$ cat src/rtl/hazard_stall_ctrl.sv
// Central stall/flush scheduler for the 5-stage core: merges load-use, MDU occupancy,
// MEM IO wait, taken-branch flush and external halt into one prefix-closed freeze vector.
module hazard_stall_ctrl #(
  parameter int unsigned MDU_LATENCY = 32,
  parameter int unsigned CNT_W       = 6
) (
  input  logic       clk,
  input  logic       rst,
  input  logic       chip_enable,
  input  logic       load_use_req,
  input  logic       mdu_start,
  input  logic       mem_wait,
  input  logic       branch_flag,
  input  logic       halt_req,
  output logic [5:0] stall,
  output logic       flush_if,
  output logic       bubble_ex,
  output logic       mdu_busy,
  output logic       mdu_done,
  output logic       halted
);

  localparam logic [5:0] MASK_NONE = 6'b000000;
  localparam logic [5:0] MASK_LU   = 6'b000011;
  localparam logic [5:0] MASK_MDU  = 6'b000111;
  localparam logic [5:0] MASK_MW   = 6'b001111;
  localparam logic [5:0] MASK_ALL  = 6'b111111;

  localparam logic [CNT_W-1:0] CNT_INIT = CNT_W'(MDU_LATENCY - 1);

  typedef enum logic [1:0] {
    S_IDLE,
    S_RUN,
    S_MDU,
    S_HALT
  } state_t;

  state_t           state, state_nxt;
  logic [CNT_W-1:0] cnt, cnt_nxt;
  logic [5:0]       stall_c;

  always_ff @(posedge clk) begin
    if (rst) begin
      state <= S_IDLE;
      cnt   <= '0;
    end else begin
      state <= state_nxt;
      cnt   <= cnt_nxt;
    end
  end

  // Masks are nested prefixes, so OR-ing contributions yields the largest one.
  always_comb begin
    state_nxt = state;
    cnt_nxt   = cnt;
    stall_c   = MASK_NONE;
    mdu_busy  = 1'b0;
    mdu_done  = 1'b0;
    halted    = 1'b0;

    case (state)
      S_IDLE: begin
        stall_c = MASK_ALL;
        if (chip_enable) state_nxt = S_RUN;
      end

      S_RUN: begin
        if (load_use_req) stall_c = stall_c | MASK_LU;
        if (mem_wait)     stall_c = stall_c | MASK_MW;
        if (halt_req)     stall_c = stall_c | MASK_ALL;
        if (mdu_start && !halt_req && !mem_wait) begin
          stall_c   = stall_c | MASK_MDU;
          cnt_nxt   = CNT_INIT;
          state_nxt = S_MDU;
        end else if (halt_req) begin
          state_nxt = S_HALT;
        end
      end

      S_MDU: begin
        mdu_busy = 1'b1;
        // halt_req is deferred here; it only steers the exit once the op finishes.
        if (cnt != '0) begin
          stall_c = stall_c | MASK_MDU;
          cnt_nxt = cnt - 1'b1;
        end else begin
          mdu_done  = 1'b1;
          state_nxt = halt_req ? S_HALT : S_RUN;
        end
        if (load_use_req) stall_c = stall_c | MASK_LU;
        if (mem_wait)     stall_c = stall_c | MASK_MW;
      end

      S_HALT: begin
        stall_c = MASK_ALL;
        halted  = 1'b1;
        if (!halt_req) state_nxt = S_RUN;
      end

      default: begin
        stall_c   = MASK_ALL;
        state_nxt = S_IDLE;
      end
    endcase

    if (!chip_enable) begin
      state_nxt = S_IDLE;
      cnt_nxt   = '0;
    end
  end

  assign stall     = stall_c;
  assign flush_if  = branch_flag & ~stall_c[1];
  assign bubble_ex = stall_c[1] & ~stall_c[2];

endmodule
$ cat config.mk
export PLATFORM = asap7
export DESIGN_NAME = hazard_stall_ctrl
export DESIGN_NICKNAME = d
export VERILOG_FILES = /design/src/rtl/hazard_stall_ctrl.sv
export SDC_FILE = /design/constraint.sdc
export NUM_CORES = 1
export LEC_CHECK = 0
export ABC_CLOCK_PERIOD_IN_PS = 576
export CAP_MARGIN = 15
export CORE_AREA = 1.5 1.5 5.6 5.8
export CORNER = WC
export DETAILED_ROUTE_END_ITERATION = 6
export DIE_AREA = 0 0 7.1 7.3
export DONT_BUFFER_PORTS = 1
export PLACE_DENSITY_LB_ADDON = 0.2
export SYNTH_ARGS = -nofsm -noshare
export SYNTH_HDL_FRONTEND = slang
export SYNTH_SLANG_ARGS = --single-unit
$ cat constraint.sdc
# times in ps, capacitances in fF
create_clock -name clk -period 576 [get_ports clk]
set_input_delay 115.2 -clock clk [delete_from_list [all_inputs] [get_ports clk]]
set_output_delay 115.2 -clock clk [all_outputs]
set_load 5 [all_outputs]
# ---- Word-level counts from Yosys, hierarchy flattened
# Cells that the tools add are included.
dict set report totals {
  in_bits 8
  elab_cells 48
  regBits 8
  ram_bits 0
  romBits 0
  memories 0
  out_inout_bits 11
  latch_bits 0
}
dict set report classes {
  eq_ne 8
  n_reduce_logical 11
  n_bitwise 5
  n_mux 21
  n_mul 0
  div_mod_pow 0
  shifts 0
  order_cmp 0
  add_sub_neg 1
}
# operator n
set op_table {}
lappend op_table {{6-bit 2-to-1 mux} 3}
lappend op_table {{6-bit one-hot mux with 3 select lines} 1}
lappend op_table {{2-bit 2-to-1 mux} 7}
lappend op_table {{6-bit one-hot mux with 2 select lines} 1}
lappend op_table {{4-bit 2-to-1 mux} 2}
lappend op_table {{2-bit != test (second input constant)} 4}
lappend op_table {{2-bit one-hot mux with 4 select lines} 1}
lappend op_table {{3-bit 2-to-1 mux} 2}
lappend op_table {{3-bit AND reduction} 2}
lappend op_table {{6-bit nonzero test} 1}
lappend op_table {{6-bit by 1-bit subtractor with 6-bit output (second input constant)} 1}
lappend op_table {{2-bit == test (second input constant)} 2}
lappend op_table {{1-bit 2-to-1 mux} 4}
lappend op_table {{2-bit OR reduction} 2}
lappend op_table {{3-bit != test (second input constant)} 1}
lappend op_table {{1-bit NOT} 3}
lappend op_table {{1-bit AND} 2}
lappend op_table {{2-bit by 1-bit == test with 1-bit output (second input constant)} 1}
lappend op_table {{1-bit logical AND} 2}
lappend op_table {{1-bit logical NOT} 2}
lappend op_table {{2-bit logical NOT} 1}
lappend op_table {{2-bit nonzero test} 1}

# ---- Depth between registers and ports, before layout
# Gate-level depths: netlist of the first run.
dict set report logic_depth {
  ltp_word 7
  ltp_mapped 6
  mapped_depth_nobuf 5
}

# ---- Least setup slack after synthesis of the first run
# Ideal clock, no wire load.
dict set report synth_timing {
  kind {flip-flop to output port}
  from {register cnt[0]}
  to {output port stall[1]}
  required_ps 460.8
  path_slack_ps 110.7
  arrival_time_ps 350.1
  n_path_buf 1
  stages_incl_launch_ff 6
  cell_sequence {DFFHQNx1 -> AND4x2 -> NAND3x2 -> OAI22x1 -> NAND3x1 -> BUFx2}
}
dict set report synth_via {
  elab_chain_len 5
}
# element line_no
set synth_lines {}
lappend synth_lines {{start: declaration} 39} ;# logic [CNT_W-1:0] cnt, cnt_nxt;
lappend synth_lines {{start signal: assignment} 48} ;# cnt <= cnt_nxt;
lappend synth_lines {{6-bit nonzero test} 83} ;# if (cnt != '0) begin
lappend synth_lines {{3-bit 2-to-1 mux} 83}
lappend synth_lines {{2-bit 2-to-1 mux} 90} ;# if (load_use_req) stall_c = stall_c | MASK_LU;
lappend synth_lines {{4-bit 2-to-1 mux} 91} ;# if (mem_wait) stall_c = stall_c | MASK_MW;
lappend synth_lines {{6-bit one-hot mux with 3 select lines} 61} ;# case (state)
lappend synth_lines {{end: declaration} 15} ;# output logic [5:0] stall,
# Every way passes these cells.

# ---- Final worst setup path of the first run
dict set report layout_timing {
  from {register state[0]}
  to {output port stall[1]}
}
dict set report layout_via {
  elab_chain_len 3
  elab_cells_between_ends 6
  cone_classes {eq/ne: 3; mux: 1; reduce/logical: 2}
}
# element line_no
set layout_lines {}
lappend layout_lines {{start: declaration} 38} ;# state_t state, state_nxt;
lappend layout_lines {{start signal: assignment} 47} ;# state <= state_nxt;
lappend layout_lines {{2-bit == test or 2-bit logical NOT (tied branches)} 61}
lappend layout_lines {{2-bit OR reduction (no source line)} n/a}
lappend layout_lines {{6-bit one-hot mux with 3 select lines (*)} 61}
# Every way passes the cells marked *; elsewhere a longest branch is shown, timed or not.

==> flow_summary.yaml, run 1 <==
outcome:
  outcome: "complete, no violations"
synthesis:
  postSynthRegisterBits: 8
  synth_area_leader_cell: "DFFHQNx1"
  synthArstFlopShare_pct: 0
  synthesis.yosys.warnings: 1
  post_synthesis_sequential_area_ratio_pct: 27.0
  synth.cell_area_um2: 8.63
  mappedNetlistNets: 82
  synth_cells: 74
  syn_area_per_cell_um2: 0.117
  synth_flop_cell: "DFFHQNx1"
  ys_types: 24
  synth_top_cells_by_area: "DFFHQNx1 27%, BUFx6f 8.4%, AND4x2 6.8%, OA211x2 6.8%, INVx1 6.6%"
  netlist.area_leader.share_pct: 27.0
die:
  initial_core_util_pct: 52.6
  die_y_um: 7.30
  core_um2: 16.4
  fp.dieW_um: 7.10
  ios: 19
  floorplan.rows: 15
  die_outline_area_um2: 51.8
critical_path:
  setup.worst_path.end_class: "primary output"
  critPathKind: "register to primary output"
  critical_path.max_stage_delay_ps: 139
  cpMaxStageDelayCell: "DFFHQNx1"
  required_ps: 461
  source_of_the_worst_register_to_register_timing_path: "state[0]"
  path_delay_family: "simple AND/OR/NAND/NOR gates"
  path_cells: "NOR2x2, NAND2x1, OAI22x1, NAND3x1"
  worst-r2r-setup-slack_ps: 237
  critical_path.startpoint_type: "register"
  sum_of_buffers_and_inverters_on_the_critical_path: 0
  cp_max_fo: 9
  crit_cells: 4
  worst-r2r-cell-count: 4
  worst_ep_arrival_time_ps: 431
  r2r_end: "cnt[4]"
timing:
  period_share_pct: 94.8
  fin_ws_ps: 30.1
  timing.final.crit_period_ps: 546
  maxSlewHeadroom_pct: 54.1
  timing_max_transition_violations_final: 0
  final.setup_skew_ps: 4.59
  timing.hold.ws_ps: 90.0
  max_slew.worst_pin.slew_ps: 147
  final_setup_violations: 0
  setup_tns_ps: 0
  fmaxAchievable_mhz: 1830
  rsz_0062_raised_after_global_routing: "no"
  final-hold-violation-count: 0
clock_tree:
  total_clock_buffers_created_by_cts: 3
  clk_pin_slew_ps: 27
  cts_root_buffer_type: "BUFx2"
  cts.repair.resized: 0
  tritoncts_clock_tree: "built"
  cts_setup_buffers: 0
  numClockSinks: 8
  count_of_h_tree_levels_built_during_cts: 1
  clock_tree.buffer_depth: 2
  cts-hold-fix-buffers: 0
  clkLatencyLatePin_ps: 56
global_route:
  grt_usage_pct: 3.75
  grt_max_degree: 10
  grt_pass1_wl_um: 237
  first_global_vias: 564
  grt_overflow: 0
placed_design:
  preCtsSetupSlack_ps: 96.7
  gp_congestion: 0.471
  dp.final_hpwl_um: 115
  portBuffers: 0
  placed_area_um2: 8.54
routing:
  drt_iter0_markers: 21
  drc_errors: 0
  route.layer.m2.wl_um: 54
  drt_pre_antenna_iters: 2
  detail_route.vias_per_cell: 5.97
  vias: 591
  wirelength_um: 148
  detailroute.wirelength.m4_um: 12
  final_antenna_net_count: 0
  wl_m3_um: 65
  route.detailed.wl_per_inst_um: 1.49
final_layout:
  layout-drive-gt1-share_pct: 31.9
  n_fill_cell: 97
  antenna_cells_inserted: 0
  area_taken_by_multi_input_logic_gates_um2: 4.65
  final_design_area_no_fill_um2: 8.76
  seq_area_um2: 2.33
  area_growth_pct: 1.52
  finish.net_count: 79
run:
  cap_violations: 0
pwr:
  finalPower_mw: 0.0265
  power_per_cell_area_nw_per_um2: 3030
  leakagePower_nw: 105
  ir_worst_vdd_uv: 721
hold_path:
  worst_hold_path_type: "input port to register"
  worst_hold_depth: 3
  worstHoldEndpoint: "state[1]"
  min-delay-start: "halt_req"
-- state kept, by name, indices dropped and copies added, names as in the netlist --
name	cells
state	2
cnt	6
-- cell usage in the layout (no fill, tap or decap), types with 2 or more instances in the layout --
master,count
AND2x2,2
INVx1,13
NOR2x1,2
AND3x1,3
INVx2,2
DFFHQNx1,8
OA211x2,5
BUFx2,3
AO21x1,5
OR3x1,4
NAND2x1,6
OA21x2,2
AND4x2,5
-- metrics by stage --
| step | instances | util, % |
|---|---|---|
| floorplan | 74 | - |
| global placement | 96 | 52.1 |
| detailed placement | 96 | 52.1 |
| CTS | 99 | 53.4 |
| global route | 99 | 53.4 |
| finish | 99 | 53.4 |
-- worst register-to-register path: cells and delay by family, from the launching register on --
family	cells	stage delay [ps]
simple gates	3	145
compound gates	1	53
flops	1	139
-- cell type report --
type                       count  share of cell area, %
sequential                     8                   26.6
clock buffer                   3                   2.50
multi-input combinational     43                   53.1
tap                           30                   9.98
inverter                      15                   7.82
-- kinds of logic (layout without fill, tap and decap cells) --
family,Yosys count,in the layout,share of synthesized area (%)
AO/OA/AOI/OAI,14,14,17.6
flip-flops,8,8,27.0
buffers and inverters,23,18,19.1
AND/OR/NAND/NOR,29,29,36.3
-- worst max path at each step --
stage / startpoint / slack, ps / to
final: state[0] / 30 / stall[1]
after CTS: state[0] / 30 / stall[1]
after global placement: state[0] / 102 / stall[0]
after detailed placement: state[0] / 97 / stall[1]
after floorplan: cnt[0] / 111 / stall[1]
after global routing: state[0] / 12 / stall[1]
-- power by group --
| group | total, mW | internal, mW | switching (mW) | leakage [nW] |
|---|---|---|---|---|
| registers | 0.0137 | 0.0132 | 0.000484 | 20.5 |
| logic | 0.00408 | 0.00144 | 0.00257 | 81.9 |
| clock network | 0.00874 | 0.00415 | 0.00459 | 2.83 |
-- synthesized netlist by cell type (2+ instances only) --
library cell and n:
BUFx6f 5, AND4x2 5, NOR2x1 2, NAND2x1 6, INVx1 13, DFFHQNx1 8, AND2x2 2, AND3x1 3
OA211x2 5, AO21x1 5, OR3x1 4, OA21x2 2, BUFx2 2, INVx2 2
-- per-layer routing --
metal  track usage [%]  part of all wire, %
M2                7.10                   36
M3                6.62                   44
M4                2.03                  8.1
M5                2.88                   11
M6                   0                    0
M7                   0                    0
Note: power is estimated with default switching activity, not from simulation.
==> run 2, diff against run 1 <==
ABC_CLOCK_PERIOD_IN_PS = default   (was 576)
CORE_AREA = default   (was 1.5 1.5 5.6 5.8)
CORE_MARGIN = 1.5   (was default)
CORE_UTILIZATION = 25   (was default)
CTS_CLUSTER_DIAMETER = 50   (was default)
DIE_AREA = default   (was 0 0 7.1 7.3)
==> flow_summary.yaml, run 2 (synthesized netlist as in run 1, its figures left out) <==
hold_path:
  worst_hold_path_type: "input port to register"
routing:
  wirelength_um: 159
  drt_iter0_markers: 22
  drc_errors: 0
  final_antenna_net_count: 0
  route.detailed.wl_per_inst_um: 1.42
  vias: 582
  detail_route.vias_per_cell: 5.20
  drt_pre_antenna_iters: 2
final_layout:
  largest_reg_flops: 6
  seq_area_um2: 2.33
  area_growth_pct: 6.42
  n_fill_cell: 164
  area_taken_by_multi_input_logic_gates_um2: 4.65
  finish.net_count: 80
  antenna_cells_inserted: 0
  layout_common_cells: "13 x INVx1, 8 x DFFHQNx1, 6 x NAND2x1"
  finish.cell_count_without_fillers: 112
  layout_commonest_cell: "INVx1"
  max_flop_register: "cnt"
  layout-drive-gt1-share_pct: 32.9
  reg_top3: "cnt (6), state (2)"
critical_path:
  cp_max_fo: 8
  worst_ep_arrival_time_ps: 400
  setup.worst_path.end_class: "primary output"
  critPathKind: "register to primary output"
  critical_path.startpoint_type: "register"
  required_ps: 461
clock_tree:
  total_clock_buffers_created_by_cts: 3
  count_of_h_tree_levels_built_during_cts: 1
  cts-hold-fix-buffers: 0
  cts_root_buffer_type: "BUFx2"
  clock_tree.buffer_depth: 2
  clk_pin_slew_ps: 24
  cts.repair.resized: 0
  numClockSinks: 8
  cts_setup_buffers: 0
  tritoncts_clock_tree: "built"
  clkLatencyLatePin_ps: 55
placed_design:
  preCtsSetupSlack_ps: 125
  dpl.cell_count: 109
  dp.final_hpwl_um: 129
  portBuffers: 0
  gp_congestion: 0.459
global_route:
  grt_max_degree: 9
  grt_pass1_wl_um: 257
  grt_usage_pct: 2.58
  grt_overflow: 0
  first_global_vias: 572
pwr:
  leakagePower_nw: 106
  power_per_cell_area_nw_per_um2: 2870
  ir_worst_vdd_uv: 1120
timing:
  fmaxAchievable_mhz: 1940
  final.setup_skew_ps: 3.07
  timing.hold.ws_ps: 91.3
  final_setup_violations: 0
  setup_tns_ps: 0
  final-hold-violation-count: 0
  timing.final.crit_period_ps: 515
  timing_max_transition_violations_final: 0
  fin_ws_ps: 60.5
  max_slew.worst_pin.slew_ps: 89.8
  period_share_pct: 89.5
  rsz_0062_raised_after_global_routing: "no"
  maxSlewHeadroom_pct: 71.9
die:
  fp.dieW_um: 8.88
  die_outline_area_um2: 78.8
  floorplan.rows: 21
  die_y_um: 8.88
  initial_core_util_pct: 26.1
  ios: 19
  core_um2: 33.1
outcome:
  outcome: "complete, no violations"
run:
  cap_violations: 0
[run 2: critical path, cell delays in order, from the launching register on]
cell	delay, ps
DFFHQNx1	102
AND4x2	56
NAND3x2	47
OAI22x1	40
NAND3x1	98
[run 2: path summary, 6_finish.rpt]
path | from | endpoint | slack (ps) | depth (start not counted)
max | cnt[0] | stall[1] | 61 | 4
min | halt_req | state[1] | 91 | 3
max reg2reg | state[1] | cnt[4] | 250 | 5
min reg2reg | cnt[5] | cnt[5] | 120 | 2
[run 2: cell type report]
cell class,count,share of cell area (%)
Timing Repair Buffer,1,0.794
Sequential cell,8,25.4
Clock buffer,3,2.38
Tap cell,42,13.3
Multi-Input combinational cell,43,50.6
Inverter,15,7.46
[run 2: where the power goes]
group | switching (mW) | total (mW) | internal, mW | leakage, nW
Clock | 0.00433 | 0.00848 | 0.00414 | 2.83
Combinational | 0.00283 | 0.00441 | 0.00149 | 82.9
Sequential | 0.000245 | 0.0135 | 0.0132 | 20.5
[run 2: metal layers]
layer	global-route usage (%)	routed length [um]	vias to the layer above
M1	-	-	237
M2	5.23	60	297
M3	4.52	68	28
M4	1.47	15	20
M5	1.62	15	0
M6	0	0	0
M7	0	0	-
[run 2: stage by stage]
step | total power, mW | utilization [%] | cell area [um2]
after CTS | 0.0268 | 27.8 | 9.19
after global placement | 0.0184 | 27.1 | 8.97
after floorplan | 0.0185 | - | 8.63
after detailed placement | 0.0184 | 27.1 | 8.97
final | 0.0264 | 27.8 | 9.19
after global routing | 0.0274 | 27.8 | 9.19
==> run 3, diff against run 2 <==
ABC_AREA = 1   (was default)
==> flow_summary.yaml, run 3 <==
hold_path:
  worstHoldEndpoint: "cnt[5]"
  worst_hold_depth: 2
  worst_hold_path_type: "input port to register"
  min-delay-start: "rst"
synthesis:
  main_combinational_cell_family_by_area_after_synthesis: "simple AND/OR/NAND/NOR gates"
  synthArstFlopShare_pct: 0
  synth-simple-area-share_pct: 37.8
  synth_area_leader_cell: "DFFHQNx1"
  synth_xor_xnor_area_share_pct: 3.59
  compound_gate_fraction_of_synth_area_pct: 20.4
  synth_top_cells_by_count: "12 x INVx1, 11 x NOR2x1, 8 x DFFHQNx1"
  ys_types: 20
  post_synthesis_sequential_area_ratio_pct: 26.1
  postSynthRegisterBits: 8
  synth_cells: 76
  netlist.area_leader.share_pct: 26.1
  synth_flop_cell: "DFFHQNx1"
  synth.cell_area_um2: 8.94
  syn_area_per_cell_um2: 0.118
  mappedNetlistNets: 84
  synthesis.yosys.warnings: 1
  synth_adder_area_share_pct: 0
  synth_top_cells_by_area: "DFFHQNx1 26%, NOR2x1 11%, AOI21x1 9.1%, OAI21x1 9.1%, NOR3x1 7.2%"
  synthMostInstantiatedCell: "INVx1"
timing:
  final-hold-violation-count: 0
  maxSlewHeadroom_pct: 67.0
  fin_ws_ps: 65.6
  timing_max_transition_violations_final: 0
  fmaxAchievable_mhz: 1960
  final_setup_violations: 0
  max_slew.worst_pin.slew_ps: 105
  timing.final.crit_period_ps: 510
  rsz_0062_raised_after_global_routing: "no"
  setup_tns_ps: 0
  period_share_pct: 88.6
  final.setup_skew_ps: 3.80
placed_design:
  portBuffers: 0
  dp.final_hpwl_um: 134
  gp_congestion: 0.473
  dpl.cell_count: 117
  placed_area_um2: 10.0
  preCtsSetupSlack_ps: 125
final_layout:
  area_growth_pct: 14.5
  area_taken_by_multi_input_logic_gates_um2: 5.53
  n_fill_cell: 163
  largest_reg_flops: 6
  layout-drive-gt1-share_pct: 24.4
  max_flop_register: "cnt"
  antenna_cells_inserted: 0
  layout_commonest_cell: "INVx1"
  reg_top3: "cnt (6), state (2)"
  finish.cell_count_without_fillers: 120
  seq_area_um2: 2.33
  layout.core_utilization_pct: 30.4
  layout_common_cells: "12 x INVx1, 11 x NOR2x1, 8 x DFFHQNx1"
  final_design_area_no_fill_um2: 10.2
  finish.net_count: 88
die:
  die_outline_area_um2: 80.6
  die_y_um: 8.98
  core_um2: 33.7
  ios: 19
  initial_core_util_pct: 26.5
  floorplan.rows: 21
  fp.dieW_um: 8.98
routing:
  detail_route.vias_per_cell: 4.55
  drc_errors: 0
  drt_iter0_markers: 19
  final_antenna_net_count: 0
  route.detailed.wl_per_inst_um: 1.24
  wirelength_um: 149
  drt_pre_antenna_iters: 2
  vias: 546
clock_tree:
  numClockSinks: 8
  cts.repair.resized: 0
  clk_pin_slew_ps: 23
  cts_setup_buffers: 0
  total_clock_buffers_created_by_cts: 3
  tritoncts_clock_tree: "built"
  clkLatencyLatePin_ps: 56
  clock_tree.buffer_depth: 2
  cts-hold-fix-buffers: 0
  count_of_h_tree_levels_built_during_cts: 1
  cts_root_buffer_type: "BUFx2"
critical_path:
  critPathKind: "register to primary output"
  critical_path.startpoint_type: "register"
  required_ps: 461
  worst-r2r-cell-count: 5
  source_of_the_worst_register_to_register_timing_path: "state[1]"
  r2r_end: "cnt[0]"
  worst-r2r-setup-slack_ps: 221
  setup.worst_path.end_class: "primary output"
  cp_max_fo: 7
  worst_ep_arrival_time_ps: 395
global_route:
  grt_pass1_wl_um: 257
  grt_overflow: 0
  grt_max_degree: 8
  grt_usage_pct: 2.58
  first_global_vias: 544
pwr:
  power_per_cell_area_nw_per_um2: 2670
  ir_worst_vdd_uv: 575
  leakagePower_nw: 109
run:
  cap_violations: 0
outcome:
  outcome: "complete, no violations"
run 3: worst max path at each step:
stage / startpoint / endpoint / slack (ps)
2_1_floorplan: state[0] / stall[1] / 77
3_3_place_gp: state[1] / stall[0] / 130
3_5_place_dp: state[1] / stall[1] / 125
4_1_cts: state[1] / stall[1] / 61
5_1_grt: state[1] / stall[0] / 47
6_report: state[1] / stall[1] / 66
run 3: cell families after synthesis:
family | after synthesis
flops | 8
compound gates | 16
simple gates | 32
buf+inv | 18
xor+xnor | 2
run 3: layout make-up:
class                           instances  share of cell area, %
Clock buffer                            3                   2.14
Sequential cell                         8                   22.8
Multi-Input combinational cell         50                   54.0
Tap cell                               42                   12.0
Timing Repair Buffer                    2                   1.42
Inverter                               15                   7.69
run 3: power breakdown:
| part | leakage (nW) | switching (mW) | internal (mW) |
|---|---|---|---|
| registers | 20.6 | 0.000345 | 0.0132 |
| clock network | 2.83 | 0.00443 | 0.00414 |
| logic | 85.3 | 0.00338 | 0.00165 |
run 3: metal layers:
layer  share of wire [%]  global-route usage [%]  wire length [um]  up-vias
M7                     0                       0                 0        -
M6                     0                       0                 0        0
M5                   2.7                    1.08                 4        0
M4                    15                    2.14                22        8
M3                    38                    3.87                56       36
M2                    44                    5.79                65      266
M1                     -                       -                 -      236
run 3: stage by stage:
step / power [mW] / hold slack [ps]
after floorplan: 0.0190 / 92.6
final: 0.0273 / 68.9
after global routing: 0.0285 / 66.4
after global placement: 0.0193 / 95.7
after CTS: 0.0278 / 67.5
after detailed placement: 0.0192 / 96.6
run 3: critical path, stage by stage (launching register included):
cell	delay [ps]
DFFHQNx1	109
NOR2x2	70
INVx5	28
NOR2x1	21
AOI21x1	36
OR2x2	73
